## src/rtl/mac_accum_stream.sv

```systemverilog
// Streaming multiply-accumulate: one dot product per in_last-delimited vector,
// with optional saturation, a sticky overflow flag and a per-vector beat count.
module mac_accum_stream #(
    parameter int A_W    = 8,
    parameter int B_W    = 8,
    parameter int ACC_W  = 24,
    parameter int SIGNED = 0,
    parameter int SAT_EN = 1,
    parameter int CNT_W  = 8
) (
    input  logic             clk,
    input  logic             rst_n,
    input  logic             in_valid,
    output logic             in_ready,
    input  logic [A_W-1:0]   in_a,
    input  logic [B_W-1:0]   in_b,
    input  logic             in_last,
    output logic             out_valid,
    input  logic             out_ready,
    output logic [ACC_W-1:0] out_data,
    output logic             out_ovf,
    output logic [CNT_W-1:0] out_count
);

    localparam int P_W   = A_W + B_W;
    localparam int EXT_W = ACC_W + 1 - P_W;

    logic [P_W-1:0]   prod_p0;
    logic [P_W-1:0]   prod_p1;
    logic             vld_p1;
    logic             last_p1;
    logic [ACC_W-1:0] acc_p2;
    logic [CNT_W-1:0] cnt_p2;
    logic             ovf_p2;

    logic             stall;
    logic             accept;
    logic             advance;
    logic [ACC_W:0]   sum_p1;
    logic             sum_ovf;
    logic [ACC_W-1:0] acc_next;
    logic [CNT_W-1:0] cnt_next;
    logic             ovf_next;

    // Operands are extended to the full product width, so the low P_W bits of
    // a plain multiply are correct for both two's complement and unsigned.
    function automatic logic [P_W-1:0] mul_ext(input logic [A_W-1:0] a,
                                               input logic [B_W-1:0] b);
        logic [P_W-1:0] ea;
        logic [P_W-1:0] eb;
        ea = {{B_W{(SIGNED != 0) & a[A_W-1]}}, a};
        eb = {{A_W{(SIGNED != 0) & b[B_W-1]}}, b};
        return ea * eb;
    endfunction

    function automatic logic add_ovf(input logic [ACC_W:0] s);
        if (SIGNED != 0)
            return s[ACC_W] ^ s[ACC_W-1];
        return s[ACC_W];
    endfunction

    // Bit ACC_W of the extended sum gives the true sign, i.e. the clamp direction.
    function automatic logic [ACC_W-1:0] sat_wrap(input logic [ACC_W:0] s);
        logic [ACC_W-1:0] r;
        r = s[ACC_W-1:0];
        if ((SAT_EN != 0) && add_ovf(s)) begin
            if (SIGNED == 0)
                r = '1;
            else if (s[ACC_W])
                r = {1'b1, {(ACC_W-1){1'b0}}};
            else
                r = {1'b0, {(ACC_W-1){1'b1}}};
        end
        return r;
    endfunction

    // A completed vector can only retire into the result register once the
    // previous result has been taken; everything upstream freezes meanwhile.
    assign stall    = out_valid & ~out_ready & vld_p1 & last_p1;
    assign in_ready = ~stall;
    assign accept   = in_valid & in_ready;
    assign advance  = vld_p1 & ~stall;

    assign prod_p0  = mul_ext(in_a, in_b);
    assign sum_p1   = {(SIGNED != 0) & acc_p2[ACC_W-1], acc_p2}
                    + {{EXT_W{(SIGNED != 0) & prod_p1[P_W-1]}}, prod_p1};
    assign sum_ovf  = add_ovf(sum_p1);
    assign acc_next = sat_wrap(sum_p1);
    assign ovf_next = ovf_p2 | sum_ovf;
    assign cnt_next = cnt_p2 + CNT_W'(1);

    // ---- stage 1: register the product of an accepted beat ----
    always_ff @(posedge clk or negedge rst_n) begin
        if (!rst_n) begin
            vld_p1  <= 1'b0;
            last_p1 <= 1'b0;
            prod_p1 <= '0;
        end else if (!stall) begin
            vld_p1 <= accept;
            if (accept) begin
                prod_p1 <= prod_p0;
                last_p1 <= in_last;
            end
        end
    end

    // ---- stage 2: accumulate, restarting after the last beat of a vector ----
    always_ff @(posedge clk or negedge rst_n) begin
        if (!rst_n) begin
            acc_p2 <= '0;
            cnt_p2 <= '0;
            ovf_p2 <= 1'b0;
        end else if (advance) begin
            if (last_p1) begin
                acc_p2 <= '0;
                cnt_p2 <= '0;
                ovf_p2 <= 1'b0;
            end else begin
                acc_p2 <= acc_next;
                cnt_p2 <= cnt_next;
                ovf_p2 <= ovf_next;
            end
        end
    end

    // ---- result register: a new result may replace one taken on the same edge ----
    always_ff @(posedge clk or negedge rst_n) begin
        if (!rst_n) begin
            out_valid <= 1'b0;
            out_data  <= '0;
            out_ovf   <= 1'b0;
            out_count <= '0;
        end else if (advance && last_p1) begin
            out_valid <= 1'b1;
            out_data  <= acc_next;
            out_ovf   <= ovf_next;
            out_count <= cnt_next;
        end else if (out_ready) begin
            out_valid <= 1'b0;
        end
    end

endmodule

```

## config.mk

```make
export PLATFORM = ihp-sg13g2
export DESIGN_NAME = mac_accum_stream
export DESIGN_NICKNAME = d
export VERILOG_FILES = /design/src/rtl/mac_accum_stream.sv
export SDC_FILE = /design/constraint.sdc
export NUM_CORES = 1
export LEC_CHECK = 0
export BUFFER_PORTS_ARGS = -buffer_cell sg13g2_buf_2
export CORE_ASPECT_RATIO = 0.7
export CORE_MARGIN = 30
export CORE_UTILIZATION = 35
export DETAILED_ROUTE_END_ITERATION = 8
export SYNTH_ARGS = -nofsm -noshare
export SYNTH_HDL_FRONTEND = slang
export SYNTH_SLANG_ARGS = --single-unit
export TNS_END_PERCENT = 5
```

## constraint.sdc

```tcl
create_clock -name clk -period 2.7 [get_ports clk]
set_input_delay 0.135 -clock clk [delete_from_list [all_inputs] [get_ports clk]]
set_output_delay 0.135 -clock clk [all_outputs]
set_load 0.01 [all_outputs]
```

**After elaboration in Yosys (flattened, before gate mapping)**

Index checks and enable logic that the tools add are counted.

- Memories: 0
- Logic and storage cells: 30
- Memory bits (read-only): 0
- Output and inout port bits: 35
- Register bits after elaboration: 85
- RAM bits: 0
- Latch bits: 0

- Equal/unequal tests: 0
- Multiplexer cells: 6
- Add/subtract/negate cells: 2
- Reductions and logical operators: 3
- Bitwise operators: 8
- $lt $le $gt $ge: 0
- Div/mod/pow operators: 0
- $mul: 1
- Shifts and indexed selects: 0

Operators with widths:

| kind | number |
|---|---|
| $mux W24 | 2 |
| $add A24 B16 Y25 | 1 |
| $mul A8 B8 Y16 | 1 |
| $add A8 B1 Y8 const B | 1 |
| $mux W8 | 1 |
| $and A1 B1 Y1 | 5 |
| $mux W1 | 3 |
| $not A1 Y1 | 2 |
| $reduce_and A2 Y1 | 1 |
| $reduce_bool A2 Y1 | 1 |
| $logic_and A1 B1 Y1 | 1 |
| $or A1 B1 Y1 | 1 |

**Longest topological paths before layout**

Gate-level depths: netlist of the first run.

- Depth after elaboration: 8
- Depth in mapped cells: 19
- Mapped depth without buffers: 15

**Least setup slack after synthesis of the first run**

OpenSTA, ideal clock, no wires.

- Path kind: input-to-reg
- Start point: in in_b[5]
- End point: reg prod_p1[14]
- Arrival time: 2.196 ns
- Stages on the path: 16
- Required time: 2.573 ns
- Path buffers: 1
- Setup slack: 0.376 ns
- Path through: buf_2 nand2_1 xnor2_1 xnor2_1 xnor2_1 xnor2_1 mux2_1 and4_2 or3_2 o21ai_1 a21o_2 nand3_1 a221oi_1 o21ai_1 xnor2_1 o21ai_1

- Word-level cells in the longest chain between the ends: 1

RTL lines:

| what | line | text |
|---|---|---|
| start: declaration | 16 | `input logic [B_W-1:0] in_b,` |
| $mul A8 B8 Y16 | 53 | `return ea * eb;` |
| end signal: assignment | 101 | `prod_p1 <= prod_p0;` |
| end: declaration | 29 | `logic [P_W-1:0] prod_p1;` |

No other way between the ends.
A chain may end at the register's enable or synchronous reset.

**Worst setup path in the final report of the first run**

- Start point: reg prod_p1[0]
- End point: reg acc_p2[5]

- Word-level cells in the longest chain between the ends: 3

RTL lines:

| what | line | text |
|---|---|---|
| $add A24 B16 Y25 | 86 | `+ {{EXT_W{(SIGNED != 0) & prod_p1[P_W-1]}}, prod_p1};` |
| $mux W24 | 66 | `if ((SAT_EN != 0) && add_ovf(s)) begin` |
| $mux W24 | 114 | `if (last_p1) begin` |
| end signal: assignment | 119 | `acc_p2 <= acc_next;` |
| end: declaration | 32 | `logic [ACC_W-1:0] acc_p2;` |

No other way between the ends.

==> results.toml, run 1 <==
[status]
status = "finished with violations"
violations = "max-fanout violations"

[clock_network]
cts_hold_buffers = 0
numCtsBuffers = 17
root_buffer = "buf_8"
clock_sinks = 85
clock_path_buffers = 2
clk_pin_slew_ns = 0.03
ctsHtreeMaxLevel = 4
cts_tree = "built"
clock_latency_ns = 0.30

[yosys]
synth_area_leaders = "dfrbpq_1, o21ai_1, xnor2_1"
synth_ff_type = "dfrbpq_1"
synth_top_area_share_pct = 31.7
synthCells = 985
synth_seq_area_share_pct = 31.7
synth.avg_cell_area_um2 = 13.4
netlist_top_cells_count = "nand2_1, o21ai_1, dfrbpq_1, xnor2_1, a21oi_1"
ys_seq_elements = 85
synth_nets = 1006
syn_area_um2 = 13200
yosysWarningCount = 1
synth_top_area_cell = "dfrbpq_1"
synth_most_common_cell = "nand2_1"
synth_cell_types = 36

[power]
power.density_nw_per_um2 = 396
p_comb_share_pct = 33.1
clock_power_share_pct = 23.5
power_w = 0.00562
ir_worst_vdd_mv = 5.78
p_sw_w = 0.00166
pwr-share-seq_pct = 43.4
internal_power_w = 0.00397
leakagePower_nw = 1470
switching_share_pct = 29.4

[timing]
hold_viol = 0
slew_headroom_pct = 83.9
fin_skew_ns = 0.0100
slew_violations = 0
hold_slack_ns = 0.0231
finalCritPeriodShare_pct = 90.3
tightestPinTransition_ns = 0.403
drv_fanout = 1
fin_ws_ns = 0.262
setup_viol = 0
clock.fmax_mhz = 410
period_needed_ns = 2.44

[finish]
area_delta_synth_final_pct = 8.00
seqCellArea_um2 = 4160
drive_gt1_share_pct = 8.57
num-fill-cells = 2385
multi_input_area_um2 = 7900
diodes = 0
finalNetCount = 1085

[route]
drtPass1Iterations = 5
avgViaCountPerCell = 6.17
drt_iter0_markers = 239
ant_nets = 0
wirelength_um = 25000
drc = 0
via_count = 6625
wl_per_cell_um = 23.3

[setup_path]
crit_arrival_ns = 2.61
cpMostUsedCell = "o21ai_1"
cp-start-kind = "register"
critPathKind = "register to register"
end_kind = "register"
crit_fanout = 8
slowest_delay_ns = 0.24
reg2reg_depth = 17
reg2reg_slack_ns = 0.26
r2r_start = "prod_p1[0]"
cp.required_ns = 2.87
critPathSlowestCell = "dfrbpq_1"
timing.rr.end = "acc_p2[5]"
crit_chain = "a21o_1 > a221oi_1 > nor3_2 > o21ai_1 > a22oi_1 > nand3b_1 > a22oi_1 > o21ai_1 > o21ai_1 > o21ai_1 > and2_2 > nand2_2 > buf_2 > buf_2 > o21ai_1 > a22oi_1 > o21ai_1"

[floorplan]
die-area_um2 = 64800
die_h_um = 222
taps = 0
dieWidth_um = 292
initial_core_util_pct = 35.8
fp.coreArea_um2 = 36700
std_cell_rows = 42
io_pins = 56

[placement]
io_buffers = 55
dp_hpwl_um = 19900
gp_congestion = 0.497
place_ws_ns = 0.0336

[min_path]
hold_depth = 2
min_to = "vld_p1"
min_from = "in_valid"
hold_path.class = "primary input to register"

[run]
maxCapViolations = 0

[global_route]
grt_max_degree = 17
grt_pass1_vias = 6741
grt_pass1_wl_um = 40300
grt.overflow.total = 0
track_usage_pct = 5.10
antenna_found_initial = 0
kinds of logic (layout without fill, tap and decap cells):
group,count (synthesis),count (layout),share of synthesized area [%]
AND/OR/NAND/NOR,366,366,23.1
AO/OA/AOI/OAI,285,285,21.7
XOR/XNOR,117,117,12.9
buffers and inverters,116,204,8.40
flip-flops,85,85,31.7
multiplexers,16,16,2.22
layout make-up:
type	count	share of cell area, %
multi-input combinational	784	55.6
timing repair buffer	142	8.10
inverter	34	1.30
sequential	85	29.3
clock buffer	17	5.27
clock inverter	11	0.421
per-stage QoR:
step	setup TNS [ns]	instance area (um^2)	utilization, %	cells
2_1_floorplan	0	13200	-	985
3_3_place_gp	0	13300	36.3	1040
6_report	0	14200	38.7	1073
3_5_place_dp	0	13300	36.3	1040
4_1_cts	0	14200	38.5	1068
5_1_grt	-0.0585	14200	38.7	1073
critical path, delay by kind of cell, from the launching register on:
kind / cells / cell delay (ns)
AOI/OAI and AO/OA: 11 / 1.26
DFF: 1 / 0.24
and+or+nand+nor: 4 / 0.54
buffers and inverters: 2 / 0.26
power groups by stage:
stage | logic [W] | registers (W) | clock network, W
6_report | 0.00186 | 0.00244 | 0.00132
3_5_place_dp | 0.00187 | 0.00246 | 0
4_1_cts | 0.00189 | 0.00244 | 0.00134
2_1_floorplan | 0.00152 | 0.00236 | 0
3_3_place_gp | 0.00184 | 0.00245 | 0
5_1_grt | 0.00210 | 0.00248 | 0.00139
registers in the layout (all words and copies together) (netlist names):
signal     flops
acc_p2        24
cnt_p2         8
last_p1        1
out_count      8
out_data      24
out_ovf        1
out_valid      1
ovf_p2         1
prod_p1       16
vld_p1         1
cell usage in the layout (no fill, tap or decap), drive strengths merged, types with 10 or more instances in the layout:
| master | instances |
|---|---|
| nand2b | 17 |
| nand3 | 21 |
| xnor2 | 78 |
| xor2 | 39 |
| buf | 159 |
| dfrbpq | 85 |
| or2 | 12 |
| nor2 | 71 |
| a21oi | 75 |
| mux2 | 16 |
| and2 | 34 |
| o21ai | 127 |
| nand2 | 151 |
| inv | 45 |
| nor3 | 19 |
| a21o | 44 |
| nor2b | 15 |
| a22oi | 29 |
| a221oi | 10 |
worst max-delay path by stage:
stage	startpoint	to	slack [ns]	cells past startpoint
floorplan	in_b[5]	prod_p1[14]	0.38	16
global placement	prod_p1[0]	acc_p2[5]	0.12	16
detailed placement	in_b[5]	prod_p1[13]	0.03	17
CTS	prod_p1[0]	acc_p2[13]	0.05	16
global route	prod_p1[0]	acc_p2[3]	-0.03	17
finish	prod_p1[0]	acc_p2[5]	0.26	17
layer usage:
metal	routed length [um]	GRT usage, %	vias up
Metal4	394	0	0
Metal2	12800	11.9	2984
Metal5	0	0	-
Metal1	-	-	3535
Metal3	11800	8.80	106
what timing repair did:
action | in CTS | in global routing
endpoints found under the setup margin | 0 | 36
setup buffers | 0 | 5
gates resized for setup | 0 | 3
No activity file was read; power rests on OpenSTA's default activity.
==> inputs of run 2 (changes only) <==
==> constraint.sdc (replaced) <==
create_clock -name clk -period 2.7 [get_ports clk]
set_input_delay 0.27 -clock clk [delete_from_list [all_inputs] [get_ports clk]]
set_output_delay 0.27 -clock clk [all_outputs]
set_load 0.01 [all_outputs]
==> run 2 against run 1 <==
Worst hold slack better by 0.12 ns. First-iteration DRC count grew 7.1%. Wire length down 0.81%. Non-clock buffer count is the same. Register-to-register slack better by 0.02 ns. Sequential power about the same. Clock skew fell by 0.0017 ns. Clock power hardly changed. Critical path depth is the same. The flow still finishes with violations (max-fanout violations). Power about the same. Setup slack improved by 0.025 ns. Via count fell by 2.2%.
==> results.toml, run 2 (synthesis gave the netlist of run 1 again) <==
[floorplan]
die-area_um2 = 64800
dieWidth_um = 292
die_h_um = 222
std_cell_rows = 42
initial_core_util_pct = 35.8
taps = 0
io_pins = 56
fp.coreArea_um2 = 36700

[timing]
hold_viol = 0
finalCritPeriodShare_pct = 89.4
slew_headroom_pct = 83.2
drv_fanout = 1
clock.fmax_mhz = 414
tightestPinTransition_ns = 0.422
slew_violations = 0
setup_viol = 0
period_needed_ns = 2.41
fin_skew_ns = 0.00832
finalSetupTns_ns = 0

[run]
maxCapViolations = 0

[setup_path]
timing.rr.end = "acc_p2[6]"
reg2reg_slack_ns = 0.29
end_kind = "register"
reg2reg_depth = 17
cp.required_ns = 2.89
crit_arrival_ns = 2.60
critPathKind = "register to register"
cp-start-kind = "register"
r2r_start = "prod_p1[0]"
crit_fanout = 8

[placement]
io_buffers = 55
gp_congestion = 0.495
dp_hpwl_um = 19800

[finish]
num-fill-cells = 2360
drive_gt1_share_pct = 8.85
final_cell_mix = "nand2_1, o21ai_1, dfrbpq_1"
area_delta_synth_final_pct = 8.08
diodes = 0
largest_registers = "acc_p2 (24), out_data (24), prod_p1 (16)"
utilization_pct = 38.7
mostFrequentLayoutCell = "nand2_1"
finalNetCount = 1085

[global_route]
antenna_found_initial = 0
grt.overflow.total = 0
grt_pass1_wl_um = 40300
track_usage_pct = 5.10
grt_pass1_vias = 6610
grt_max_degree = 17

[clock_network]
root_buffer = "buf_8"
cts_tree = "built"
ctsHtreeMaxLevel = 4
clock_sinks = 85
clock_latency_ns = 0.30
clk_pin_slew_ns = 0.03
clock_path_buffers = 2
cts_hold_buffers = 0
numCtsBuffers = 17

[route]
drc = 0
metal3_wirelength_um = 11800
ant_nets = 0
wl_per_cell_um = 23.1
via_count = 6480
avgViaCountPerCell = 6.04
drt_iter0_markers = 256
drtPass1Iterations = 4
wirelength_um = 24800
wl_metal4_um = 277
wl_metal2_um = 12800

[min_path]
hold_path.class = "primary input to register"
min_to = "vld_p1"
hold_depth = 2
min_from = "in_valid"

[power]
power.density_nw_per_um2 = 395
leakagePower_nw = 1470
ir_worst_vdd_mv = 6.10

[status]
status = "finished with violations"
violations = "max-fanout violations"
==> run 2: cell types whose count changed in the layout (fill, tap and decap cells not counted) <==
cell / change
buf_1: -3
buf_2: +2
buf_4: +1
==> run 2: worst max-delay path by stage <==
stage | from | end | slack (ns)
floorplan | in_b[5] | prod_p1[14] | 0.24
global placement | in_a[5] | prod_p1[13] | 0.08
detailed placement | in_a[2] | prod_p1[13] | 0.02
CTS | prod_p1[0] | acc_p2[6] | 0.15
global route | prod_p1[0] | acc_p2[6] | -0.02
finish | prod_p1[0] | acc_p2[6] | 0.29
==> run 2: stage by stage <==
step           worst slack, ns  std cells  hold WS, ns  instance area, um^2  power (W)
2_1_floorplan            0.241        985        0.272                13200    0.00388
3_3_place_gp            0.0766       1044        0.275                13400    0.00429
3_5_place_dp            0.0152       1044        0.278                13400    0.00432
4_1_cts                  0.146       1072        0.131                14200    0.00566
5_1_grt                -0.0203       1073        0.132                14200    0.00597
6_report                 0.287       1073        0.143                14200    0.00562
==> run 2: power by group <==
part | total (W) | internal [W] | switching (W)
Clock | 0.00132 | 0.000899 | 0.000418
Sequential | 0.00244 | 0.00221 | 0.000232
Combinational | 0.00186 | 0.000856 | 0.00101
Total | 0.00562 | 0.00396 | 0.00166
==> run 2: critical path, stage by stage (launching register included) <==
cell      delay, ns
dfrbpq_1       0.24
a21o_1         0.15
a221oi_1       0.20
nor3_2         0.10
o21ai_1        0.14
a22oi_1        0.11
nand3b_1       0.17
a22oi_1        0.16
o21ai_1        0.10
o21ai_1        0.11
o21ai_1        0.13
and2_2         0.15
nand2_2        0.06
buf_4          0.12
buf_1          0.15
o21ai_1        0.09
a22oi_1        0.10
inv_1          0.04
==> run 2: cell type report <==
class | instances | area (um^2) | share of cell area (%)
flip-flops and latches | 85 | 4160 | 29.3
inverters | 34 | 185 | 1.30
clock buffers | 17 | 749 | 5.27
repair buffers | 142 | 1160 | 8.17
clock inverters | 11 | 59.9 | 0.421
multi-input cells | 784 | 7900 | 55.6
==> run 2: timing repair <==
item                                    in CTS  in global routing
endpoints found under the setup margin       0                 34
setup buffers                                0                  1
gates resized for setup                      0                  3
hold endpoints to repair                     0                  0
==> run 2: routing by layer <==
layer	vias to the layer above	part of all wire (%)	global-route usage [%]
Metal5	-	0.0040	0
Metal4	2	1.1	0
Metal3	79	47	8.77
Metal2	2864	51	11.9
Metal1	3535	-	-
==> inputs of run 3 (changes only) <==
BUFFER_PORTS_ARGS = not set   (was -buffer_cell sg13g2_buf_2)
DONT_BUFFER_PORTS = 1   (was not set)
clock period = 2.3 ns   (was 2.7 ns; I/O delays follow)
==> run 3 against run 2 <==
The flow still finishes with violations (max-fanout violations). First-iteration DRC count down 5.5%. Sequential power up 20%. Worst hold slack worse by 0.11 ns. Highest routed layer is now Metal4. Non-clock buffer count down 24.
==> results.toml, run 3 (synthesis gave the netlist of run 1 again) <==
[floorplan]
die_h_um = 222
io_pins = 56
taps = 0
dieWidth_um = 292
fp.coreArea_um2 = 36700
std_cell_rows = 42
initial_core_util_pct = 35.8
die-area_um2 = 64800

[global_route]
grt.overflow.total = 0
grt_pass1_wl_um = 40700
grt_pass1_vias = 6620
track_usage_pct = 5.14
antenna_found_initial = 0
grt_max_degree = 86

[clock_network]
root_buffer = "buf_8"
clock_path_buffers = 2
clk_pin_slew_ns = 0.03
numCtsBuffers = 17
cts_tree = "built"
ctsHtreeMaxLevel = 4
clock_latency_ns = 0.30
clock_sinks = 85
cts_hold_buffers = 0

[timing]
setup_viol = 0
period_needed_ns = 2.14
fin_skew_ns = 0.00634
slew_violations = 0
clock.fmax_mhz = 468
finalSetupTns_ns = 0
hold_viol = 0
slew_headroom_pct = 86.1
tightestPinTransition_ns = 0.349
hold_slack_ns = 0.0355
rsz0062_at_grt = "yes"
drv_fanout = 1
finalCritPeriodShare_pct = 92.8

[finish]
drive_gt1_share_pct = 4.96
finalInstanceArea_um2 = 14000
largest_registers = "acc_p2 (24), out_data (24), prod_p1 (16)"
final_cell_mix = "nand2_1, o21ai_1, buf_1"
multi_input_area_um2 = 7910
diodes = 0
instances_no_fill = 1049
finalNetCount = 1061
mostFrequentLayoutCell = "nand2_1"
seqCellArea_um2 = 4170
num-fill-cells = 2348
area_delta_synth_final_pct = 6.33

[setup_path]
cp-start-kind = "primary input"
end_kind = "register"
critPathKind = "primary input to register"
cp.required_ns = 2.48
crit_arrival_ns = 2.32
crit_fanout = 15

[min_path]
hold_path.class = "primary input to async pin"

[status]
violations = "max-fanout violations"
status = "finished with violations"

[power]
leakagePower_nw = 1490
internal_power_w = 0.00464
power_w = 0.00656
power.density_nw_per_um2 = 469
p_sw_w = 0.00192
ir_worst_vdd_mv = 10.0
pwr-share-seq_pct = 44.7
switching_share_pct = 29.3
p_comb_share_pct = 31.7
clock_power_share_pct = 23.6

[route]
drt_iter0_markers = 242
ant_nets = 0
via_count = 6542
drc = 0
wl_per_cell_um = 23.6
avgViaCountPerCell = 6.24
wirelength_um = 24800
drtPass1Iterations = 4

[placement]
io_buffers = 0
place_inst = 1016
dp_hpwl_um = 19100
gp_congestion = 0.497
dpl_cell_area_um2 = 13100

[run]
maxCapViolations = 0
## run 3: changes by cell type in the layout (fill, tap and decap cells not counted)
| cell | before | now |
|---|---|---|
| buf_2 | 59 | 8 |
| buf_1 | 81 | 107 |
| nand2_1 | 143 | 139 |
| nand2_2 | 8 | 12 |
| dfrbpq_1 | 85 | 82 |
| dfrbpq_2 | 0 | 3 |
| buf_8 | 2 | 3 |
## run 3: final cells by class
class	count	area share [%]
clock buffers	17	5.36
clock inverters	11	0.428
inverters	34	1.32
multi-input cells	784	56.6
flip-flops and latches	85	29.8
repair buffers	118	6.51
## run 3: worst paths after layout
| path | cells after the start | slack (ns) | start | end |
|---|---|---|---|---|
| worst max-delay path | 15 | 0.16 | in_b[6] | prod_p1[13] |
| worst min-delay path | 0 | 0.04 | rst_n | out_count[0] |
| worst max register to register | 15 | 0.17 | prod_p1[0] | out_data[13] |
| worst min register to register | 2 | 0.31 | prod_p1[7] | prod_p1[7] |
| max in group asynchronous | 0 | 2.17 | rst_n | prod_p1[9] |
| min in group clk | 1 | 0.04 | in_valid | vld_p1 |
## run 3: timing repair
| action | in CTS | in global routing |
|---|---|---|
| endpoints found under the hold margin | 0 | 0 |
| resized for setup | 0 | 15 |
| setup endpoints to repair | 0 | 48 |
| setup buffers | 0 | 5 |
## run 3: worst max-delay path, cell delays in order
cell      delay [ns]
and2_1          0.09
or3_1           0.16
a221oi_1        0.17
xor2_1          0.22
o21ai_1         0.14
a21o_1          0.14
and4_2          0.11
or3_2           0.16
o21ai_1         0.09
a21o_2          0.16
nand3_1         0.10
a221oi_1        0.20
buf_2           0.14
xnor2_1         0.10
mux2_1          0.12
## run 3: per-stage QoR
step	setup slack, ns	utilization, %
after floorplan	-0.0256	-
after global placement	-0.0605	35.7
after detailed placement	-0.169	35.7
after CTS	0.0233	37.9
after global routing	-0.0637	38.1
final	0.165	38.1
## run 3: per-layer routing
metal / track usage [%] / vias to the layer above / wire length, um
Metal5: 0 / - / 0
Metal3: 8.79 / 87 / 11600
Metal2: 12.0 / 2961 / 12600
Metal1: - / 3494 / -
Metal4: 0.0537 / 0 / 491
## run 3: power by group through the flow
stage | combinational (W) | clock (W) | sequential (W)
floorplan | 0.00179 | 0 | 0.00277
global placement | 0.00200 | 0 | 0.00296
detailed placement | 0.00203 | 0 | 0.00297
CTS | 0.00205 | 0.00157 | 0.00296
global route | 0.00234 | 0.00164 | 0.00301
finish | 0.00208 | 0.00155 | 0.00293
